## config.mk

```make
export PLATFORM = asap7
export DESIGN_NAME = idex_pipe_reg_flat
export DESIGN_NICKNAME = d
export VERILOG_FILES = /design/src/rtl/cpu_pipe_pkg.sv /design/src/rtl/idex_pipe_reg_if.sv /design/src/rtl/idex_opnd_sel.sv /design/src/rtl/idex_pipe_reg.sv /design/src/flat_wrapper.sv
export SDC_FILE = /design/constraint.sdc
export NUM_CORES = 1
export LEC_CHECK = 0
export ABC_CLOCK_PERIOD_IN_PS = 1110
export BUFFER_PORTS_ARGS = -buffer_cell BUFx4_ASAP7_75t_R
export CORE_MARGIN = 1
export CORE_UTILIZATION = 50
export CORNER = TC
export DETAILED_ROUTE_END_ITERATION = 12
export GPL_ROUTABILITY_DRIVEN = 0
export PLACE_DENSITY = 0.91
export SLEW_MARGIN = 5
export SYNTH_ARGS = -nofsm -noshare
export SYNTH_HDL_FRONTEND = slang
export SYNTH_SLANG_ARGS = --single-unit
```

## constraint.sdc

```tcl
# times in ps, capacitances in fF
create_clock -name clk -period 1110 [get_ports clk]
set_input_delay 111 -clock clk [delete_from_list [all_inputs] [get_ports clk]]
set_output_delay 111 -clock clk [all_outputs]
set_load 1 [all_outputs]
```

## src/rtl/cpu_pipe_pkg.sv

```systemverilog
// Shared CPU pipeline definitions: default widths, register-file address encoding
// and the forwarding match rule used by the ID/EX register and the hazard unit.
package cpu_pipe_pkg;

    localparam int DEF_XLEN  = 32;
    localparam int DEF_RA_W  = 6;
    localparam int DEF_N_SRC = 2;
    localparam int DEF_N_FWD = 2;

    localparam logic [DEF_RA_W-1:0] ZERO_REG = '0;
    localparam int                  FP_BIT   = DEF_RA_W - 1;

    // Integer x0 never forwards; FP f0 carries FP_BIT so it is not ZERO_REG.
    function automatic logic fwd_hit(
        input logic [DEF_RA_W-1:0] addr,
        input logic                we,
        input logic [DEF_RA_W-1:0] faddr
    );
        return we && (faddr == addr) && (addr != ZERO_REG);
    endfunction

endpackage

```

## src/rtl/idex_pipe_reg_if.sv

```systemverilog
// ID/EX pipeline register bundle: decode-side capture inputs, forwarding sources,
// stall/flush control and the registered EX-slot outputs.
interface idex_pipe_reg_if
    import cpu_pipe_pkg::*;
#(
    parameter int XLEN  = DEF_XLEN,
    parameter int RA_W  = DEF_RA_W,
    parameter int N_SRC = DEF_N_SRC,
    parameter int N_FWD = DEF_N_FWD
);
    logic                    stall;
    logic                    flush;
    logic                    valid_ID;
    logic [XLEN-1:0]         pc_ID;
    logic [XLEN-1:0]         imm_ID;
    logic [RA_W-1:0]         rd_addr_ID;
    logic [N_SRC*RA_W-1:0]   rs_addr_ID;
    logic [N_SRC*XLEN-1:0]   rs_int_ID;
    logic [N_SRC*XLEN-1:0]   rs_fp_ID;
    logic [N_FWD-1:0]        fwd_we;
    logic [N_FWD*RA_W-1:0]   fwd_addr;
    logic [N_FWD*XLEN-1:0]   fwd_data;

    logic                    valid_EX;
    logic [XLEN-1:0]         pc_EX;
    logic [XLEN-1:0]         imm_EX;
    logic [RA_W-1:0]         rd_addr_EX;
    logic [N_SRC*RA_W-1:0]   rs_addr_EX;
    logic [N_SRC*XLEN-1:0]   op_EX;

    modport master (
        output stall, flush, valid_ID, pc_ID, imm_ID, rd_addr_ID, rs_addr_ID,
               rs_int_ID, rs_fp_ID, fwd_we, fwd_addr, fwd_data,
        input  valid_EX, pc_EX, imm_EX, rd_addr_EX, rs_addr_EX, op_EX
    );

    modport slave (
        input  stall, flush, valid_ID, pc_ID, imm_ID, rd_addr_ID, rs_addr_ID,
               rs_int_ID, rs_fp_ID, fwd_we, fwd_addr, fwd_data,
        output valid_EX, pc_EX, imm_EX, rd_addr_EX, rs_addr_EX, op_EX
    );

endinterface

```

## src/rtl/idex_opnd_sel.sv

```systemverilog
// Operand resolver: priority forward mux (index 0 wins) over int/FP file select by FP_BIT.
// Purely combinational, zero latency; no backpressure, output follows inputs.
module idex_opnd_sel
    import cpu_pipe_pkg::*;
#(
    parameter int XLEN  = DEF_XLEN,
    parameter int RA_W  = DEF_RA_W,
    parameter int N_FWD = DEF_N_FWD
) (
    input  logic [RA_W-1:0]       addr,
    input  logic [N_FWD-1:0]      fwd_we,
    input  logic [N_FWD*RA_W-1:0] fwd_addr,
    input  logic [N_FWD*XLEN-1:0] fwd_data,
    input  logic [XLEN-1:0]       int_data,
    input  logic [XLEN-1:0]       fp_data,
    output logic                  hit,
    output logic [XLEN-1:0]       data
);

    // Walk from the oldest source down so the youngest matching one is written last.
    always_comb begin
        hit  = 1'b0;
        data = addr[RA_W-1] ? fp_data : int_data;
        for (int k = N_FWD - 1; k >= 0; k--) begin
            if (fwd_hit(addr, fwd_we[k], fwd_addr[k*RA_W +: RA_W])) begin
                hit  = 1'b1;
                data = fwd_data[k*XLEN +: XLEN];
            end
        end
    end

endmodule

```

## src/rtl/idex_pipe_reg.sv

```systemverilog
// ID/EX pipeline register with forwarded operand capture; latency 1 cycle ID -> EX.
// stall freezes the slot (operands still refresh from forwards); flush loads a bubble.
module idex_pipe_reg
    import cpu_pipe_pkg::*;
#(
    parameter int XLEN  = DEF_XLEN,
    parameter int RA_W  = DEF_RA_W,
    parameter int N_SRC = DEF_N_SRC,
    parameter int N_FWD = DEF_N_FWD
) (
    input  logic            clk,
    input  logic            rst,
    idex_pipe_reg_if.slave  bus
);

    logic                  valid_q;
    logic [XLEN-1:0]       pc_q;
    logic [XLEN-1:0]       imm_q;
    logic [RA_W-1:0]       rd_q;
    logic [N_SRC*RA_W-1:0] rs_q;
    logic [N_SRC*XLEN-1:0] op_q;

    logic [N_SRC-1:0]      sel_hit;
    logic [N_SRC*XLEN-1:0] sel_data;

    // One resolver per operand: it looks at the held EX address while stalled
    // (refresh) and at the incoming ID address otherwise (load).
    for (genvar i = 0; i < N_SRC; i++) begin : g_src
        logic [RA_W-1:0] sel_addr;

        assign sel_addr = bus.stall ? rs_q[i*RA_W +: RA_W]
                                    : bus.rs_addr_ID[i*RA_W +: RA_W];

        idex_opnd_sel #(
            .XLEN  (XLEN),
            .RA_W  (RA_W),
            .N_FWD (N_FWD)
        ) u_sel (
            .addr     (sel_addr),
            .fwd_we   (bus.fwd_we),
            .fwd_addr (bus.fwd_addr),
            .fwd_data (bus.fwd_data),
            .int_data (bus.rs_int_ID[i*XLEN +: XLEN]),
            .fp_data  (bus.rs_fp_ID[i*XLEN +: XLEN]),
            .hit      (sel_hit[i]),
            .data     (sel_data[i*XLEN +: XLEN])
        );
    end

    always_ff @(posedge clk or posedge rst) begin
        if (rst) begin
            valid_q <= 1'b0;
            pc_q    <= '0;
            imm_q   <= '0;
            rd_q    <= '0;
            rs_q    <= '0;
            op_q    <= '0;
        end else if (bus.stall) begin
            if (valid_q) begin
                for (int i = 0; i < N_SRC; i++) begin
                    if (sel_hit[i]) begin
                        op_q[i*XLEN +: XLEN] <= sel_data[i*XLEN +: XLEN];
                    end
                end
            end
        end else if (bus.flush) begin
            // PC/immediate still advance so a debugger can see what was squashed.
            valid_q <= 1'b0;
            pc_q    <= bus.pc_ID;
            imm_q   <= bus.imm_ID;
            rd_q    <= '0;
            rs_q    <= '0;
            op_q    <= '0;
        end else begin
            valid_q <= bus.valid_ID;
            pc_q    <= bus.pc_ID;
            imm_q   <= bus.imm_ID;
            rd_q    <= bus.valid_ID ? bus.rd_addr_ID : '0;
            rs_q    <= bus.rs_addr_ID;
            op_q    <= sel_data;
        end
    end

    assign bus.valid_EX   = valid_q;
    assign bus.pc_EX      = pc_q;
    assign bus.imm_EX     = imm_q;
    assign bus.rd_addr_EX = rd_q;
    assign bus.rs_addr_EX = rs_q;
    assign bus.op_EX      = op_q;

endmodule

```

## src/flat_wrapper.sv

```systemverilog
// flat-port wrapper written by rule: the top's interface ports become plain ports
module idex_pipe_reg_flat import cpu_pipe_pkg::*;
#(
    parameter int XLEN  = DEF_XLEN,
    parameter int RA_W  = DEF_RA_W,
    parameter int N_SRC = DEF_N_SRC,
    parameter int N_FWD = DEF_N_FWD
)
  (clk, rst, bus_stall, bus_flush, bus_valid_ID, bus_pc_ID, bus_imm_ID, bus_rd_addr_ID, bus_rs_addr_ID, bus_rs_int_ID, bus_rs_fp_ID, bus_fwd_we, bus_fwd_addr, bus_fwd_data, bus_valid_EX, bus_pc_EX, bus_imm_EX, bus_rd_addr_EX, bus_rs_addr_EX, bus_op_EX);
  idex_pipe_reg_if #(.XLEN(XLEN), .RA_W(RA_W), .N_SRC(N_SRC), .N_FWD(N_FWD)) bus_i ();
  input  logic clk;
  input  logic rst;
  input wire logic [$bits(bus_i.stall)-1:0] bus_stall;
  input wire logic [$bits(bus_i.flush)-1:0] bus_flush;
  input wire logic [$bits(bus_i.valid_ID)-1:0] bus_valid_ID;
  input wire logic [$bits(bus_i.pc_ID)-1:0] bus_pc_ID;
  input wire logic [$bits(bus_i.imm_ID)-1:0] bus_imm_ID;
  input wire logic [$bits(bus_i.rd_addr_ID)-1:0] bus_rd_addr_ID;
  input wire logic [$bits(bus_i.rs_addr_ID)-1:0] bus_rs_addr_ID;
  input wire logic [$bits(bus_i.rs_int_ID)-1:0] bus_rs_int_ID;
  input wire logic [$bits(bus_i.rs_fp_ID)-1:0] bus_rs_fp_ID;
  input wire logic [$bits(bus_i.fwd_we)-1:0] bus_fwd_we;
  input wire logic [$bits(bus_i.fwd_addr)-1:0] bus_fwd_addr;
  input wire logic [$bits(bus_i.fwd_data)-1:0] bus_fwd_data;
  output wire logic [$bits(bus_i.valid_EX)-1:0] bus_valid_EX;
  output wire logic [$bits(bus_i.pc_EX)-1:0] bus_pc_EX;
  output wire logic [$bits(bus_i.imm_EX)-1:0] bus_imm_EX;
  output wire logic [$bits(bus_i.rd_addr_EX)-1:0] bus_rd_addr_EX;
  output wire logic [$bits(bus_i.rs_addr_EX)-1:0] bus_rs_addr_EX;
  output wire logic [$bits(bus_i.op_EX)-1:0] bus_op_EX;
  assign bus_i.stall = bus_stall;
  assign bus_i.flush = bus_flush;
  assign bus_i.valid_ID = bus_valid_ID;
  assign bus_i.pc_ID = bus_pc_ID;
  assign bus_i.imm_ID = bus_imm_ID;
  assign bus_i.rd_addr_ID = bus_rd_addr_ID;
  assign bus_i.rs_addr_ID = bus_rs_addr_ID;
  assign bus_i.rs_int_ID = bus_rs_int_ID;
  assign bus_i.rs_fp_ID = bus_rs_fp_ID;
  assign bus_i.fwd_we = bus_fwd_we;
  assign bus_i.fwd_addr = bus_fwd_addr;
  assign bus_i.fwd_data = bus_fwd_data;
  assign bus_valid_EX = bus_i.valid_EX;
  assign bus_pc_EX = bus_i.pc_EX;
  assign bus_imm_EX = bus_i.imm_EX;
  assign bus_rd_addr_EX = bus_i.rd_addr_EX;
  assign bus_rs_addr_EX = bus_i.rs_addr_EX;
  assign bus_op_EX = bus_i.op_EX;
  idex_pipe_reg #(.XLEN(XLEN), .RA_W(RA_W), .N_SRC(N_SRC), .N_FWD(N_FWD)) u_core (.clk(clk), .rst(rst), .bus(bus_i));
endmodule
```

Word level (Yosys, flattened, before mapping)
Index checks and enable logic that the tools add are counted.

Eq/ne operators: 7. Multiplexer cells: 21. Reduce and logical (&&, ||, !) cells: 12.

Operators with widths (number): $mux W32 (8); $mux W64 (3); $eq A6 B6 Y1 (4); $mux W6 (4); $mux W12 (1); $reduce_bool A6 Y1 (2); $logic_and A1 B1 Y1 (8); $ne A2 B1 Y1 const B (3); $mux W1 (5); $reduce_and A2 Y1 (2).

Register bits after elaboration: 147. Output and inout port bits: 147.

Depth between registers and ports, before layout
Gate-level depths: netlist (run 1).

Word-level depth: 9. Gate-level depth with buffers: 11. Gate-level depth less buffers: 8.

Hierarchy
From an unflattened synthesis (run 1), not the netlist that was laid out.

Cells, all modules: 1114. Area, all modules: 149.532 µm².

Modules (own cells, without submodules): idex_pipe_reg (times used 1, cells each 730, area each 105.559 µm², sequential area each 55.725 µm²); idex_opnd_sel (times used 2, cells each 192, area each 21.987 µm², sequential area each 0.000 µm²).

Worst setup path after synthesis (run 1)
OpenSTA, ideal clock, no wires.

Path kind: in2reg. Start point: in bus_stall. End point: reg u_core.op_q[61], in the netlist u_core.bus.op_EX[61]. Arrival time: 415.0 ps. Data required time: 1091.1 ps. Slack: 676.1 ps. Stages: 11. Path buffers: 3. Path through: BUFx6f INVx4 BUFx6f NAND2x1 AND2x2 XNOR2x2 OR5x1 BUFx3 OA211x2 OAI22x1 AO22x2.

Cells in the longest elaborated chain, start to end: 9. Elaborated cells on any way between the ends: 20. Those cells by class: eq/ne: 4; mux: 10; reduce/logical: 6.

Ends and longest elaborated chain: from (decl) (line flat_wrapper.sv:13) `input wire logic [$bits(bus_i.stall)-1:0] bus_stall;`; $mux W6 (line idex_pipe_reg.sv:31) `assign sel_addr = bus.stall ? rs_q[i*RA_W +: RA_W]`; $eq A6 B6 Y1 (line cpu_pipe_pkg.sv:19) `return we && (faddr == addr) && (addr != ZERO_REG);`; $logic_and A1 B1 Y1 (2 in a row) (line cpu_pipe_pkg.sv:19); $mux W32 (2 in a row) (line idex_opnd_sel.sv:25) `if (fwd_hit(addr, fwd_we[k], fwd_addr[k*RA_W +: RA_W])) begin`; $mux W32 (line idex_pipe_reg.sv:61) `if (sel_hit[i]) begin`; $mux W64 (line idex_pipe_reg.sv:59) `if (valid_q) begin`; $mux W64 (line idex_pipe_reg.sv:58) `end else if (bus.stall) begin`; to (signal, indexed assignment) (line idex_pipe_reg.sv:62) `op_q[i*XLEN +: XLEN] <= sel_data[i*XLEN +: XLEN];`; to (signal assigned) (line idex_pipe_reg.sv:80) `op_q <= sel_data;`; to (decl) (line idex_pipe_reg.sv:21) `logic [N_SRC*XLEN-1:0] op_q;`.

Parallel ways exist; a longest one is shown, timed or not. The select of a mux whose other input is x is not followed. A chain may end at the register's enable or synchronous reset.

Worst setup path after layout (run 1)
Start point: in bus_stall. End point: reg u_core.op_q[14], in the netlist u_core.bus.op_EX[14].

The elaborated chain is that of the path after synthesis.

==> flow_summary.json, run 1 <==
{
  "cp_data_required_time_ps": 1182,
  "r2r_cells": 9,
  "hp-class": "in -> reg",
  "path_buf_inv": 2,
  "vias": 13769,
  "port_buffers": 439,
  "cts_tree": "built",
  "avgViaCountPerCell": 7.59,
  "critical_path.endpoint_type": "flip-flop",
  "synth_area_leader_cell": "DFFASRHQNx1",
  "ys_dominant_reg_cell": "DFFASRHQNx1",
  "worst_pin_slew_ps": 304,
  "die_h_um": 19.1,
  "die-area_um2": 364,
  "synthCells": 1153,
  "fin_setup_tns_ps": 0,
  "core_um2": 285,
  "min_from": "bus_pc_ID[13]",
  "cts_resized": 0,
  "drt-wirelength-per-cell_um": 2.60,
  "ys_warn_count": 1,
  "drive_above_1_share": 0.435,
  "grt_setup_unrepaired": "no",
  "io_pins": 440,
  "path_clk_slew_ps": 23,
  "diodes": 0,
  "fillers": 1428,
  "critPathArrivalTime_ps": 878,
  "finalInstanceArea_um2": 200,
  "start_kind": "input port",
  "critPathKind": "in -> reg",
  "dp_cells": 1781,
  "track_usage": 0.153,
  "ys_top_cells_by_area": "DFFASRHQNx1 38%, AO21x1 7.9%, INVx1 7.5%, AO22x1 5.6%, AND2x2 5.3%",
  "p_leak_nw": 153,
  "grt_max_degree": 95,
  "drt_first_pass_iters": 4,
  "whs_path_depth": 2,
  "post-route-util": 0.704,
  "crit_fanout": 94,
  "synth-seq-cells": 147,
  "p_per_area_nw_per_um2": 2240,
  "nets": 1969,
  "placed_cell_area_um2": 194,
  "cts_sinks": 147,
  "clockBufferDepth": 2,
  "dp_hpwl_mm": 3.60,
  "skew_ps": 7.18,
  "grt_pass1_vias": 12314,
  "synth_area_per_cell_um2": 0.126,
  "rows": 62,
  "wl_mm": 4.72,
  "yosys-top-cells-count": "251 x INVx1, 147 x DFFASRHQNx1, 131 x AO21x1, 89 x AND2x2, 70 x BUFx2",
  "numCtsBuffers": 17,
  "drc": 0,
  "slowest_delay_ps": 141,
  "syn_to_final_growth_pct": 37.4,
  "cp_cell_sequence": "BUFx4 > INVx4 > NAND2x1 > AND2x2 > AND4x1 > OR5x1 > AO21x2 > OAI21x1 > AO32x2",
  "place_ws_ps": 258,
  "drt_iter0_drc": 357,
  "slew_headroom": 0.0503,
  "peakVddDrop_mv": 1.10,
  "outcome": "completed",
  "yosysSeqAreaShare": 0.382,
  "path_delay_family": "simple AND/OR/NAND/NOR gates",
  "timing.final.crit_share": 0.726,
  "ant_nets": 0,
  "synthArstFlopShare": 1.00,
  "reg2reg_from": "u_core.bus.rs_addr_EX[5]",
  "initial_core_util": 0.512,
  "chipWidth_um": 19.1,
  "drv_slew": 0,
  "clk_latency_ps": 87,
  "setup_viol": 0,
  "yosysMostFrequentCell": "INVx1",
  "worst_path_max_delay_cell": "NAND2x1",
  "synth_top_cell_area_share": 0.382,
  "fin_crit_ps": 806,
  "cts_hold_buf": 0,
  "setup_ws_ps": 304,
  "min_to": "u_core.bus.pc_EX[13]",
  "grt_pass1_wl_mm": 6.90,
  "ys_types": 42,
  "netlist_area_um2": 146,
  "rr_endpoint": "u_core.bus.op_EX[28]",
  "cts_setup_buffers": 0,
  "fmaxAchievable_mhz": 1240,
  "final_cells": 1813,
  "hold_viol_final": 0,
  "reg2reg_slack_ps": 493,
  "htreeDepth": 4,
  "clockRootBuffer": "BUFx4",
  "overflow": 0,
  "drv_cap": 0
}
==> worst max-delay path by stage <==
stage,start,end,slack (ps),depth (start not counted)
floorplan,rst,u_core.bus.imm_EX[0],601,1
global placement,bus_stall,u_core.bus.op_EX[11],265,10
detailed placement,bus_stall,u_core.bus.op_EX[14],258,10
CTS,bus_stall,u_core.bus.op_EX[28],342,9
global route,bus_stall,u_core.bus.op_EX[14],306,9
finish,bus_stall,u_core.bus.op_EX[14],304,9
==> power breakdown <==
part           total (W)  switching, W  leakage (nW)  internal [W]
Clock           0.000153     0.0000778          7.46     0.0000755
Combinational   0.000159     0.0000694           122     0.0000894
Sequential      0.000136    0.00000427          24.1      0.000132
Total           0.000448      0.000151           153      0.000297
==> cells by family after synthesis <==
family,after synthesis,share of synthesized area
simple gates,276,0.180
buf+inv,341,0.127
flops,147,0.382
compound gates,376,0.298
other cells,1,0.000300
xor+xnor,12,0.0132
==> placed cells by master, fill, tap and decap left out, types with 3 or more instances in the layout <==
cell | Yosys | routed
AO21x1 | 131 | 131
OR3x1 | 13 | 13
AND4x1 | 3 | 3
CKINVDCx6p67 | 0 | 4
TIEHIx1 | 1 | 147
INVx6 | 0 | 5
INVx4 | 1 | 3
BUFx10 | 0 | 16
BUFx6f | 8 | 3
OAI22x1 | 31 | 31
AO31x2 | 3 | 3
AO22x1 | 62 | 62
AND3x1 | 51 | 51
OA21x2 | 40 | 40
OA211x2 | 33 | 33
BUFx3 | 10 | 5
INVx1 | 251 | 250
DFFASRHQNx1 | 147 | 147
OR4x1 | 6 | 6
BUFx4 | 0 | 440
NOR3x1 | 4 | 4
NAND2x1 | 59 | 59
AND5x1 | 3 | 3
XNOR2x2 | 11 | 11
AO32x2 | 30 | 30
NOR2x1 | 3 | 3
AND2x2 | 89 | 89
OR2x2 | 4 | 4
OR5x1 | 35 | 35
AO22x2 | 32 | 32
==> metal layers <==
metal / global-route usage / routed length [um]
M4: 0.0513 / 745
M3: 0.295 / 2160
M7: 0 / 0
M6: 0 / 0
M5: 0.0786 / 420
M2: 0.331 / 1400
==> cell type report <==
| cell class | instances | area, um2 | share of cell area |
|---|---|---|---|
| Clock buffer | 18 | 3.54 | 0.0177 |
| Tie cell | 147 | 6.43 | 0.0321 |
| Tap cell | 124 | 3.62 | 0.0180 |
| Clock inverter | 14 | 2.71 | 0.0135 |
| Sequential cell | 147 | 55.7 | 0.278 |
| Inverter | 252 | 11.1 | 0.0555 |
| Multi-Input combinational cell | 664 | 71.5 | 0.357 |
| Timing Repair Buffer | 447 | 45.7 | 0.228 |
==> state kept, by name, indices dropped and copies added, names as in the netlist <==
signal	flops
u_core.bus.rd_addr_EX	6
u_core.bus.rs_addr_EX	12
u_core.bus.valid_EX	1
u_core.bus.op_EX	64
u_core.bus.imm_EX	32
u_core.bus.pc_EX	32
==> stage by stage <==
step | hold slack, ps | total power (W)
2_1_floorplan | 70.4 | 0.000232
3_3_place_gp | 68.7 | 0.000294
3_5_place_dp | 69.5 | 0.000296
4_1_cts | 48.2 | 0.000447
5_1_grt | 43.7 | 0.000460
6_report | 48.1 | 0.000448
Note: power is estimated with default switching activity, not from simulation.
==> inputs of run 2 (changes only) <==
Settings changed: ABC_AREA from default to 1, ABC_CLOCK_PERIOD_IN_PS 1110 to 697, CORE_UTILIZATION 50 to 47, PLACE_DENSITY 0.91 to 0.89.
Clock period 1110 ps to 697 ps, I/O delays scaled along.
==> run 2 against run 1 <==
Worst setup slack got worse by 110 ps. Area after synthesis increased by 10%. Non-clock buffer count increased by 14. Clock skew decreased by 1.1 ps. Power increased by 82%. Largest power group unchanged.
==> flow_summary.json, run 2 <==
{
  "clk_latency_ps": 88,
  "grt_use_m2": 0.303,
  "worst_pin_slew_ps": 252,
  "cts_setup_buffers": 0,
  "largest_reg_flops": 64,
  "htreeDepth": 4,
  "drv_cap": 0,
  "p_per_area_nw_per_um2": 3770,
  "fin_hold_ws_ps": 7.79,
  "critical_path.endpoint_type": "flip-flop",
  "track_usage": 0.138,
  "diodes": 0,
  "wl_mm": 4.80,
  "grt_pass1_wl_mm": 7.15,
  "synth_xor_area_frac": 0.0152,
  "synth_comb_area_leader": "compound AO/OA/AOI/OAI gates",
  "fin_crit_ps": 507,
  "synth-seq-cells": 147,
  "ys_top_cells_by_area": "DFFASRHQNx1 35%, OAI21x1 17%, AO21x1 8.1%, AOI21x1 6.7%, INVx1 5.6%",
  "ys_dominant_reg_cell": "DFFASRHQNx1",
  "peakVddDrop_mv": 1.62,
  "cts_sinks": 147,
  "final_common_cell": "BUFx4",
  "setup_viol": 0,
  "synthCells": 1263,
  "reg2reg_from": "u_core.bus.rs_addr_EX[11]",
  "dp_hpwl_mm": 3.80,
  "outcome": "completed",
  "cp_cell_sequence": "BUFx4 > INVx11 > NAND2x2 > BUFx3 > NAND3x1 > NAND2x1 > NOR2x1 > NAND3x2 > OAI21x1 > OAI21x1 > BUFx6f > NAND2x1 > OAI21x1",
  "io_pins": 440,
  "rows": 68,
  "yosysMostFrequentCell": "OAI21x1",
  "drt_iter0_drc": 279,
  "vias": 13822,
  "rr_endpoint": "u_core.bus.op_EX[61]",
  "port_buffers": 439,
  "ys_types": 31,
  "die-area_um2": 420,
  "crit_top_cell": "OAI21x1",
  "r2r_cells": 13,
  "avgViaCountPerCell": 7.06,
  "drv_slew": 0,
  "whs_path_depth": 2,
  "reg2reg_slack_ps": 213,
  "yosys.area_share.simple": 0.210,
  "slowest_delay_ps": 62,
  "synth_area_per_cell_um2": 0.127,
  "timing.final.crit_share": 0.727,
  "synth_top_cell_area_share": 0.346,
  "grt_max_degree": 79,
  "ys_warn_count": 1,
  "synth-compound-area-share": 0.321,
  "skew_ps": 6.08,
  "drt_first_pass_iters": 5,
  "path_delay_family": "buffers and inverters",
  "syn_to_final_growth_pct": 34.7,
  "clockBufferDepth": 2,
  "drc": 0,
  "synth_area_leader_cell": "DFFASRHQNx1",
  "grt-busiest-layer": "M2",
  "numCtsBuffers": 17,
  "initial_core_util": 0.475,
  "cp_data_required_time_ps": 756,
  "start_kind": "input port",
  "core_um2": 339,
  "netlist_area_um2": 161,
  "grt_setup_unrepaired": "no",
  "hp-class": "in -> reg",
  "fmaxAchievable_mhz": 1970,
  "overflow": 0,
  "worst_path_max_delay_cell": "NAND2x2",
  "chipWidth_um": 20.5,
  "hold_viol_final": 0,
  "path_clk_slew_ps": 18,
  "ant_nets": 0,
  "critPathKind": "in -> reg",
  "yosys-top-cells-count": "234 x OAI21x1, 206 x INVx1, 149 x AO21x1, 147 x DFFASRHQNx1, 99 x NOR2x1",
  "path_buf_inv": 4,
  "synth_fa_ha_area_frac": 0,
  "cts_tree": "built",
  "synthArstFlopShare": 1.00,
  "critPathArrivalTime_ps": 566,
  "min_to": "u_core.bus.pc_EX[12]",
  "mostFrequentLayoutCells": "440 x BUFx4, 234 x OAI21x1, 205 x INVx1, 149 x AO21x1",
  "grt_pass1_vias": 12923,
  "drt-wirelength-per-cell_um": 2.45,
  "drive_above_1_share": 0.322,
  "clockRootBuffer": "BUFx4",
  "min_from": "bus_pc_ID[12]",
  "crit_fanout": 75,
  "p_leak_nw": 164,
  "grtUsagem4": 0.0633,
  "nets": 2101,
  "yosysSeqAreaShare": 0.346,
  "slew_headroom": 0.211,
  "fin_setup_tns_ps": 0,
  "use_m3": 0.257,
  "die_h_um": 20.5
}
## run 2: worst max path at each step
stage	startpoint	endpoint	slack [ps]	cells after the start
finish	bus_stall	u_core.bus.op_EX[28]	190	13
global route	bus_stall	u_core.bus.op_EX[27]	178	13
global placement	bus_stall	u_core.bus.op_EX[27]	133	13
floorplan	rst	u_core.bus.imm_EX[0]	229	1
detailed placement	bus_stall	u_core.bus.op_EX[27]	123	13
CTS	bus_stall	u_core.bus.op_EX[28]	210	13
## run 2: cells by family (layout without fill, tap and decap cells)
family	count (synthesis)	after routing
XOR/XNOR	15	15
buffers and inverters	294	706
AO/OA/AOI/OAI	480	480
AND/OR/NAND/NOR	326	326
flip-flops	147	147
other	1	147
## run 2: power by group
| group | leakage, nW | internal [W] | switching [W] |
|---|---|---|---|
| logic | 132 | 0.000156 | 0.000170 |
| registers | 24.8 | 0.000234 | 0.0000142 |
| clock network | 7.45 | 0.000126 | 0.000117 |
## run 2: area by class of cell
cell class                      instances  area, um2
Clock buffer                           20       3.85
Clock inverter                         12       2.42
Fill cell                            1685        122
Inverter                              213       9.61
Multi-Input combinational cell        821       87.9
Sequential cell                       147       55.7
Tap cell                              136       3.97
Tie cell                              147       6.43
Timing Repair Buffer                  461       46.8
## run 2: per-stage QoR
stage                     instances  area (um2)  worst slack, ps  power, W   util
after CTS                      1952         216              210  0.000819  0.638
after floorplan                1409         167              229  0.000454      -
after global routing           1957         217              178  0.000843  0.639
final                          1957         217              190  0.000818  0.639
after global placement         1920         210              133  0.000573  0.620
after detailed placement       1920         210              123  0.000577  0.620
## run 2: repair_timing
item / 4_1_cts / 5_1_grt
resized for setup: 0 / 0
hold buffers: 0 / 5
hold endpoints to repair: 0 / 5
## run 2: layer usage
layer	routed length [um]	up-vias
M7	0	-
M2	1480	7264
M1	-	5014
M3	2140	1256
M5	374	2
M4	812	284
M6	0	2
==> inputs of run 3 (changes only) <==
Settings changed: ABC_CLOCK_PERIOD_IN_PS 697 to 440.
Clock period 697 ps to 440 ps, I/O delays scaled along.
==> run 3 against run 2 <==
Sequential power is 59% higher. Via count is 8.5% higher. Global-route usage is 1.1 points higher. Combinational power is 70% higher. Critical path depth is 2 lower. Largest power group unchanged.
==> flow_summary.json, run 3 (same netlist as run 2, synthesis figures left out) <==
{
  "outcome": "completed",
  "grt_max_degree": 132,
  "die-area_um2": 420,
  "setup_ws_ps": 63.4,
  "swShare": 0.369,
  "cts_hold_buf": 137,
  "cts_tree": "built",
  "cts_setup_buffers": 0,
  "rr_endpoint": "u_core.bus.op_EX[14]",
  "wl_m4_um": 909,
  "clockRootBuffer": "BUFx4",
  "ant_nets": 0,
  "critPathArrivalTime_ps": 440,
  "grt_setup_unrepaired": "no",
  "cts_sinks": 147,
  "fin_setup_tns_ps": 0,
  "reg2reg_slack_ps": 63,
  "p_sw_w": 0.000491,
  "drv_cap": 0,
  "post-route-util": 0.684,
  "final_common_cell": "BUFx4",
  "drv_slew": 0,
  "clkPwrFrac": 0.287,
  "setup_viol": 0,
  "fmaxAchievable_mhz": 2660,
  "worst_pin_slew_ps": 284,
  "cp_cell_sequence": "INVx1 > NAND2x2 > NAND2x2 > NOR2x1 > NAND3x1 > INVx2 > NOR2x2 > BUFx6f > AND3x1 > OAI21x1 > OAI21x1",
  "rows": 68,
  "critPathKind": "reg -> reg",
  "die_h_um": 20.5,
  "r2r_cells": 11,
  "grt_pass1_wl_mm": 7.74,
  "drive_above_1_share": 0.386,
  "place_ws_ps": 17.8,
  "diodes": 0,
  "timing.final.crit_share": 0.856,
  "hold_viol_final": 0,
  "initial_core_util": 0.475,
  "cts_resized": 0,
  "drt-wirelength-per-cell_um": 2.42,
  "slew_headroom": 0.112,
  "dp_hpwl_mm": 3.89,
  "wl_mm": 5.20,
  "critical_path.endpoint_type": "flip-flop",
  "clockBufferDepth": 2,
  "overflow": 0,
  "grt_pass1_vias": 13956,
  "internal_power_w": 0.000839,
  "crit_fanout": 16,
  "hp-class": "in -> async",
  "port_buffers": 439,
  "comb_power_share": 0.417,
  "vias": 14991,
  "cp_data_required_time_ps": 504,
  "slowest_delay_ps": 56,
  "path_clk_slew_ps": 17,
  "largest_reg_flops": 64,
  "syn_to_final_growth_pct": 44.2,
  "path_buf_inv": 3,
  "m2_length_mm": 1.55,
  "htreeDepth": 4,
  "fin_crit_ps": 377,
  "p_seq_frac": 0.296,
  "p_per_area_nw_per_um2": 5730,
  "track_usage": 0.149,
  "peakVddDrop_mv": 3.07,
  "drt_iter0_drc": 321,
  "nets": 2290,
  "avgViaCountPerCell": 6.99,
  "chipWidth_um": 20.5,
  "skew_ps": 6.28,
  "worst_path_max_delay_cell": "DFFASRHQNx1",
  "p_leak_nw": 182,
  "numCtsBuffers": 17,
  "dr_wl_m3_mm": 2.44,
  "mostFrequentLayoutCells": "440 x BUFx4, 234 x OAI21x1, 205 x INVx1, 167 x BUFx2, 149 x AO21x1",
  "drc": 0,
  "io_pins": 440,
  "core_um2": 339,
  "drt_first_pass_iters": 4,
  "reg2reg_from": "u_core.bus.rs_addr_EX[5]",
  "clk_latency_ps": 87,
  "start_kind": "flip-flop",
  "path_delay_family": "simple AND/OR/NAND/NOR gates"
}
## run 3: cell types whose count changed in the layout (fill, tap and decap cells not counted), sizes merged
cell / delta
BUF: +188
CKINVDC: -1
INV: +2
## run 3: area by class of cell
| type | count | area, um2 |
|---|---|---|
| clock inverter | 13 | 2.23 |
| timing repair buffer | 650 | 62.3 |
| inverter | 213 | 9.61 |
| multi-input combinational | 821 | 87.9 |
| clock buffer | 19 | 3.78 |
| sequential | 147 | 55.7 |
| fill | 1539 | 107 |
| tie | 147 | 6.43 |
| tap | 136 | 3.97 |
## run 3: how the worst max path moves through the flow
stage                                   startpoint                   end  cells after the start
after floorplan                          bus_stall  u_core.bus.op_EX[16]                     13
after global placement                   bus_stall  u_core.bus.op_EX[63]                     13
after detailed placement                 bus_stall  u_core.bus.op_EX[40]                     11
after CTS                 u_core.bus.rs_addr_EX[5]  u_core.bus.op_EX[14]                     11
after global routing      u_core.bus.rs_addr_EX[5]  u_core.bus.op_EX[22]                     11
final                     u_core.bus.rs_addr_EX[5]  u_core.bus.op_EX[14]                     11
## run 3: metal layers
| metal | vias up | track usage | part of all wire |
|---|---|---|---|
| M5 | 0 | 0.0539 | 0.057 |
| M6 | 0 | 0 | 0 |
| M1 | 5390 | - | - |
| M2 | 7907 | 0.315 | 0.30 |
| M3 | 1418 | 0.291 | 0.47 |
| M4 | 276 | 0.0760 | 0.17 |
| M7 | - | 0 | 0 |
## run 3: worst reg2reg max path, stage by stage (launching register included)
cell	delay, ps
DFFASRHQNx1	56
INVx1	23
NAND2x2	29
NAND2x2	41
NOR2x1	26
NAND3x1	39
INVx2	21
NOR2x2	25
BUFx6f	29
AND3x1	39
OAI21x1	12
OAI21x1	14
## run 3: through the flow
stage / hold slack, ps / std cells / power, W / cell area, um2
2_1_floorplan: 51.1 / 1409 / 0.000718 / 167
3_3_place_gp: 68.7 / 1946 / 0.000916 / 213
3_5_place_dp: 69.1 / 1946 / 0.000922 / 213
4_1_cts: 0.000860 / 2115 / 0.00132 / 229
5_1_grt: 0.545 / 2146 / 0.00137 / 232
6_report: 2.31 / 2146 / 0.00133 / 232
## run 3: power by group through the flow
stage	Combinational, W	Sequential (W)	Clock [W]
finish	0.000555	0.000394	0.000381
global route	0.000577	0.000396	0.000396
CTS	0.000545	0.000393	0.000383
detailed placement	0.000522	0.000400	0
global placement	0.000517	0.000399	0
floorplan	0.000321	0.000398	0
